==> src/rtl/instr_fetch.sv <==
// Instruction fetch stage: issues one word read per instruction, buffers returned
// words with their PC in a 2-entry FIFO for decode. Optional: FETCH_MISALIGN_CHECK_EN.
module instr_fetch #(
    parameter int ADDR_W = 32,
    parameter int DATA_W = 32
) (
    input  logic              clk,
    input  logic              rst_n,
    input  logic [ADDR_W-1:0] pc,
    input  logic              flush,
    output logic              pc_en,
    output logic              mem_req_valid,
    input  logic              mem_req_ready,
    output logic [ADDR_W-1:0] mem_req_addr,
    input  logic              mem_rsp_valid,
    input  logic [DATA_W-1:0] mem_rsp_data,
    output logic              inst_valid,
    input  logic              inst_ready,
    output logic [DATA_W-1:0] inst_data,
    output logic [ADDR_W-1:0] inst_pc,
    output logic              fault,
    output logic [2:0]        dbg_state,
    output logic [1:0]        dbg_count
);

    // Handshakes: a transfer happens in any cycle where valid and ready are both
    // high at the rising edge; valid never waits on ready.
    typedef enum logic [2:0] {
        S_IDLE    = 3'd0,
        S_REQ     = 3'd1,
        S_WAIT    = 3'd2,
        S_DISCARD = 3'd3,
        S_HALT    = 3'd4
    } state_e;

    state_e state_q, state_d;

    logic [1:0]        count_q, count_d;
    logic [ADDR_W-1:0] req_pc_q, req_pc_d;
    logic [DATA_W-1:0] slot0_data_q, slot0_data_d;
    logic [ADDR_W-1:0] slot0_pc_q, slot0_pc_d;
    logic [DATA_W-1:0] slot1_data_q, slot1_data_d;
    logic [ADDR_W-1:0] slot1_pc_q, slot1_pc_d;

    logic pc_misaligned;
    logic push;
    logic pop;
    logic req_fire;

`ifdef FETCH_MISALIGN_CHECK_EN
    logic fault_q, fault_d;

    assign pc_misaligned = (pc[1:0] != 2'b00);
    assign fault         = fault_q;

    always_comb begin
        fault_d = fault_q;
        if (flush) begin
            fault_d = 1'b0;
        end else if (state_q == S_REQ && pc_misaligned) begin
            fault_d = 1'b1;
        end
    end

    always_ff @(posedge clk or negedge rst_n) begin
        if (!rst_n) begin
            fault_q <= 1'b0;
        end else begin
            fault_q <= fault_d;
        end
    end
`else
    // Low PC bits are ignored: the request address is always word aligned.
    logic unused_pc_lo;
    assign unused_pc_lo  = ^pc[1:0];
    assign pc_misaligned = 1'b0;
    assign fault         = 1'b0;
`endif

    // State register
    always_ff @(posedge clk or negedge rst_n) begin
        if (!rst_n) begin
            state_q <= S_IDLE;
        end else begin
            state_q <= state_d;
        end
    end

    // Next-state logic
    always_comb begin
        state_d = state_q;
        unique case (state_q)
            S_IDLE: begin
                state_d = S_REQ;
            end
            S_REQ: begin
                if (flush) begin
                    state_d = S_REQ;
                end else if (pc_misaligned) begin
                    state_d = S_HALT;
                end else if (req_fire) begin
                    state_d = S_WAIT;
                end
            end
            S_WAIT: begin
                if (flush) begin
                    state_d = mem_rsp_valid ? S_REQ : S_DISCARD;
                end else if (mem_rsp_valid) begin
                    state_d = S_REQ;
                end
            end
            S_DISCARD: begin
                // A beat arriving here is always the stale one, even under a new flush.
                if (mem_rsp_valid) begin
                    state_d = S_REQ;
                end
            end
            S_HALT: begin
                if (flush) begin
                    state_d = S_REQ;
                end
            end
            default: begin
                state_d = S_IDLE;
            end
        endcase
    end

    // Output logic
    always_comb begin
        mem_req_valid = 1'b0;
        mem_req_addr  = '0;
        push          = 1'b0;
        if (state_q == S_REQ && count_q != 2'd2 && !flush && !pc_misaligned) begin
            mem_req_valid = 1'b1;
            mem_req_addr  = {pc[ADDR_W-1:2], 2'b00};
        end
        if (state_q == S_WAIT && mem_rsp_valid && !flush) begin
            push = 1'b1;
        end
    end

    assign req_fire   = mem_req_valid && mem_req_ready;
    assign pc_en      = req_fire;
    assign inst_valid = (count_q != 2'd0);
    assign pop        = inst_valid && inst_ready;
    assign inst_data  = slot0_data_q;
    assign inst_pc    = slot0_pc_q;
    assign dbg_state  = state_q;
    assign dbg_count  = count_q;

    always_comb begin
        req_pc_d = req_pc_q;
        if (req_fire) begin
            req_pc_d = pc;
        end
    end

    // FIFO: slot0 is always the head, so a pop shifts slot1 forward.
    always_comb begin
        count_d      = count_q;
        slot0_data_d = slot0_data_q;
        slot0_pc_d   = slot0_pc_q;
        slot1_data_d = slot1_data_q;
        slot1_pc_d   = slot1_pc_q;
        if (flush) begin
            count_d = 2'd0;
        end else begin
            if (pop) begin
                slot0_data_d = slot1_data_q;
                slot0_pc_d   = slot1_pc_q;
            end
            if (push && (count_q != 2'd2 || pop)) begin
                if (count_q == 2'd0 || (count_q == 2'd1 && pop)) begin
                    slot0_data_d = mem_rsp_data;
                    slot0_pc_d   = req_pc_q;
                end else begin
                    slot1_data_d = mem_rsp_data;
                    slot1_pc_d   = req_pc_q;
                end
            end
            count_d = count_q + {1'b0, push} - {1'b0, pop};
        end
    end

    always_ff @(posedge clk or negedge rst_n) begin
        if (!rst_n) begin
            count_q      <= 2'd0;
            req_pc_q     <= '0;
            slot0_data_q <= '0;
            slot0_pc_q   <= '0;
            slot1_data_q <= '0;
            slot1_pc_q   <= '0;
        end else begin
            count_q      <= count_d;
            req_pc_q     <= req_pc_d;
            slot0_data_q <= slot0_data_d;
            slot0_pc_q   <= slot0_pc_d;
            slot1_data_q <= slot1_data_d;
            slot1_pc_q   <= slot1_pc_d;
        end
    end

endmodule

==> config.mk <==
export PLATFORM = ihp-sg13g2
export DESIGN_NAME = instr_fetch
export DESIGN_NICKNAME = d
export VERILOG_FILES = /design/src/rtl/instr_fetch.sv
export SDC_FILE = /design/constraint.sdc
export NUM_CORES = 1
export LEC_CHECK = 0
export BUFFER_PORTS_ARGS = -buffer_cell sg13g2_buf_2
export CORE_UTILIZATION = 51
export CTS_CLUSTER_DIAMETER = 40
export DETAILED_ROUTE_END_ITERATION = 10
export PLACE_DENSITY = 0.88
export SYNTH_ARGS = -nofsm -noshare
export SYNTH_HDL_FRONTEND = slang
export SYNTH_SLANG_ARGS = --single-unit
==> constraint.sdc <==
create_clock -name clk -period 1.6 [get_ports clk]
set_input_delay 0 -clock clk [delete_from_list [all_inputs] [get_ports clk]]
set_output_delay 0 -clock clk [all_outputs]
set_load 0.02 [all_outputs]
==> metrics.md <==
| Metric | Value |
|---|---|
| Max-fanout violation count | `1` |
| Power Density | `695 nW/µm²` |
| Register area share after synthesis | `between 60% and 70%` |
| Tap cells | `0` |
| FP Rows | `42` |
| Total global-route track usage | `9.74%` |
| Largest family of logic cells by synthesized area | `multiplexers` |
| Initial Util | `between 50% and 60%` |
| Main flop type after synthesis | `dfrbpq_1` |
| Total number of vias | `4993` |
| WS Path Type | `reg2out` |
| Max_cap viols | `0` |
| Clock-pin slew on the worst setup and hold paths | `approximately 0.030 ns` |
| Synth Instances | `roughly 480` |
| Register-to-register setup slack | `approximately 0.15 ns` |
| P_leak | `between 600 and 700 nW` |
| Slew Limit Headroom | `between 80% and 90%` |
| Simple-gate portion of the synthesized area | `3.19%` |
| Xor/xnor share of the synthesized area | `less than 1%` |
| Unrepaired setup endpoints after global routing | `false` |
| # DRC | `0` |
| Violated checks | `fanout limit` |
| Post-synth top area share | `around three fifths` |
| Ports | `175` |
| Layout Skew | `0.00820 ns` |
| Fin crit period | `1.50 ns` |
| Fin. Hold Viols | `0` |
| Routed Antenna Nets | `0` |
| Final core utilization | `69.2%` |
| Total Routed Length | `27700 µm` |
| Drt pass-1 iters | `4` |
| Worst EP required | `between 1.5 and 2 ns` |
| Startpoint types | `register` |
| Post-synthesis compound-gate area fraction | `0.374%` |
| Clock Latency Late Sink | `0.38 ns` |
| Critical path endpoint | `mem_req_addr[8]` |
| Worst setup EP type | `output port` |
| Vias in the first global route | `5507` |
| Fmax | `0.665 GHz` |
| Die width | `195 µm` |
| CTS tree | `built` |
| Clk buf depth | `3` |
| GRT overflow | `0` |
| CTS HTree Levels | `5` |
| Yosys warns | `1` |
| Chip height | `about 200 µm` |
| Crit-path max FO | `8` |
| Final HPWL DP | `19300 µm` |
| Number of diodes | `0` |
| Synth top cells by count | `mux2_1, dfrbpq_1, and2_1, buf_4, buf_2` |
| Initial antenna violation count | `0` |
| Port Buffers | `170` |
| Final Setup Violations | `0` |
| Die ar. | `38100 µm²` |
| Hold crit path type | `in2reg` |
| Crit share post-route | `94.0%` |
| Yosys reg bits | `about 160` |
| Setup TNS | `0 ns` |
| Proportion of synthesized area in mux cells | `31.2%` |
| Outcome | `complete, but fails checks` |
| Filler cells | `~980` |
| Routability congestion estimate from global placement | `around 0.6` |
| Clock root cell | `buf_8` |
| Pins Over Slew Limit | `0` |
| Routed length per instance | `~34 µm` |
| Synthesis-to-finish area growth | `34.2%` |
| Pin count of the biggest net entering global routing | `17` |
| Maximum vdd drop | `between 9000 and 10000 µV` |
| Post-Syn Area | `between 10000 and 15000 µm²` |
| Synth area leaders | `dfrbpq_1, mux2_1, and2_1` |
| Worst Tran Pin Value | `0.264 ns` |
| Cell taking the most area after synthesis | `dfrbpq_1` |
| Mean Syn Cell Area | `27.3 µm²` |
| Critical path data arrival time | `1.50 ns` |
| Vias/cell | `6.10` |
| Total CTS buffers | `49` |
| Most frequent cell after synthesis | `mux2_1` |
| Share of cells above drive strength 1 | `between 30% and 40%` |
| RR Startpoint | `dbg_count[1]` |
| DRT iter0 DRCs | `just over 300` |
| CP startpoint | `dbg_count[1]` |
| Reg2reg end | `inst_data[22]` |
| Cell variety after synth | `20` |
| Number of sinks on the clock net | `164` |
| Fin nets | `887` |
| Core footprint | `25400 µm²` |
| R2R depth | `7` |
| Global-route wire length before repair | `42500 µm` |
area by class of cell:
type / instances / area, µm² / area share, %
Clock inverter: 4 / 21.8 / 0.124
Sequential cell: 164 / 8030 / 45.7
Timing Repair Buffer: 317 / 3370 / 19.2
Inverter: 6 / 32.7 / 0.186
Tie cell: 4 / 29.0 / 0.165
Multi-Input combinational cell: 275 / 4570 / 26.0
Clock buffer: 49 / 1500 / 8.56
worst min path at each step:
| stage | start | to | slack [ns] | cells after the start |
|---|---|---|---|---|
| 2_1_floorplan | mem_rsp_valid | dbg_state[1] | 0.07 | 1 |
| 3_3_place_gp | mem_rsp_valid | dbg_state[1] | 0.15 | 2 |
| 3_5_place_dp | mem_rsp_valid | dbg_state[1] | 0.17 | 2 |
| 4_1_cts | mem_req_ready | req_pc_q[28] | 0.03 | 3 |
| 5_1_grt | mem_rsp_valid | dbg_state[1] | 0.14 | 3 |
| 6_report | mem_rsp_valid | dbg_state[1] | 0.15 | 3 |
state kept, by name, indices dropped and copies added (netlist names):
name / flops
inst_pc: 32
dbg_state: 2
slot1_data_q: 32
inst_data: 32
req_pc_q: 32
dbg_count: 2
slot1_pc_q: 32
where the power goes:
part	switching (mW)	internal, mW
Combinational	0.630	0.758
Sequential	0.243	6.24
Clock	1.37	2.97
Total	2.24	9.97
what timing repair did:
| item | in CTS | in global routing |
|---|---|---|
| setup buffers | 1 | 3 |
| endpoints found under the setup margin | 9 | 9 |
| pin swaps | 1 | 1 |
| resized for setup | 3 | 1 |
| hold buffers | 69 | 1 |
| endpoints found under the hold margin | 103 | 6 |
per-stage QoR:
stage / instances / power [mW] / instance area (µm²) / setup WS (ns) / hold slack (ns)
after CTS: 815 / 12.2 / 17500 / 0.0484 / 0.0256
after detailed placement: 692 / 7.78 / 14900 / 0.141 / 0.172
after global routing: 819 / 12.5 / 17600 / 0.0133 / 0.137
after global placement: 692 / 7.70 / 14900 / 0.216 / 0.153
final: 819 / 12.2 / 17600 / 0.0952 / 0.151
after floorplan: 482 / 7.16 / 13100 / 0.463 / 0.0738
cell usage in the layout, fill, tap and decap left out:
cell type and count:
buf_16 16, nor3_1 2, and2_1 32, buf_1 53, buf_2 188, a21oi_1 2, nand2_2 1, nor2b_1 2
nor2_1 3, xor2_1 1, dfrbpq_1 164, nor4_2 2, dlygate4sd3_1 70, tielo 4, mux2_1 225, nand3_1 1
a21o_1 1, o21ai_1 2, inv_1 10, nand2b_1 1, buf_8 39
logic make-up after synthesis:
family / after synthesis
buffers and inverters: 39
other: 1
flip-flops: 164
AO/OA/AOI/OAI: 5
multiplexers: 225
XOR/XNOR: 1
AND/OR/NAND/NOR: 44
critical path: stages (launching register included):
cell	delay (ns)
dfrbpq_1	0.22
nor2b_1	0.12
nor4_2	0.17
buf_2	0.15
buf_2	0.12
buf_2	0.13
and2_1	0.11
buf_2	0.10
metal layers:
layer | global-route usage (%) | wire (µm)
Metal2 | 25.8 | 15400
Metal3 | 14.4 | 11800
Metal4 | 0.0579 | 504
Metal5 | 0 | 0
(Power assumes the default switching activity.)
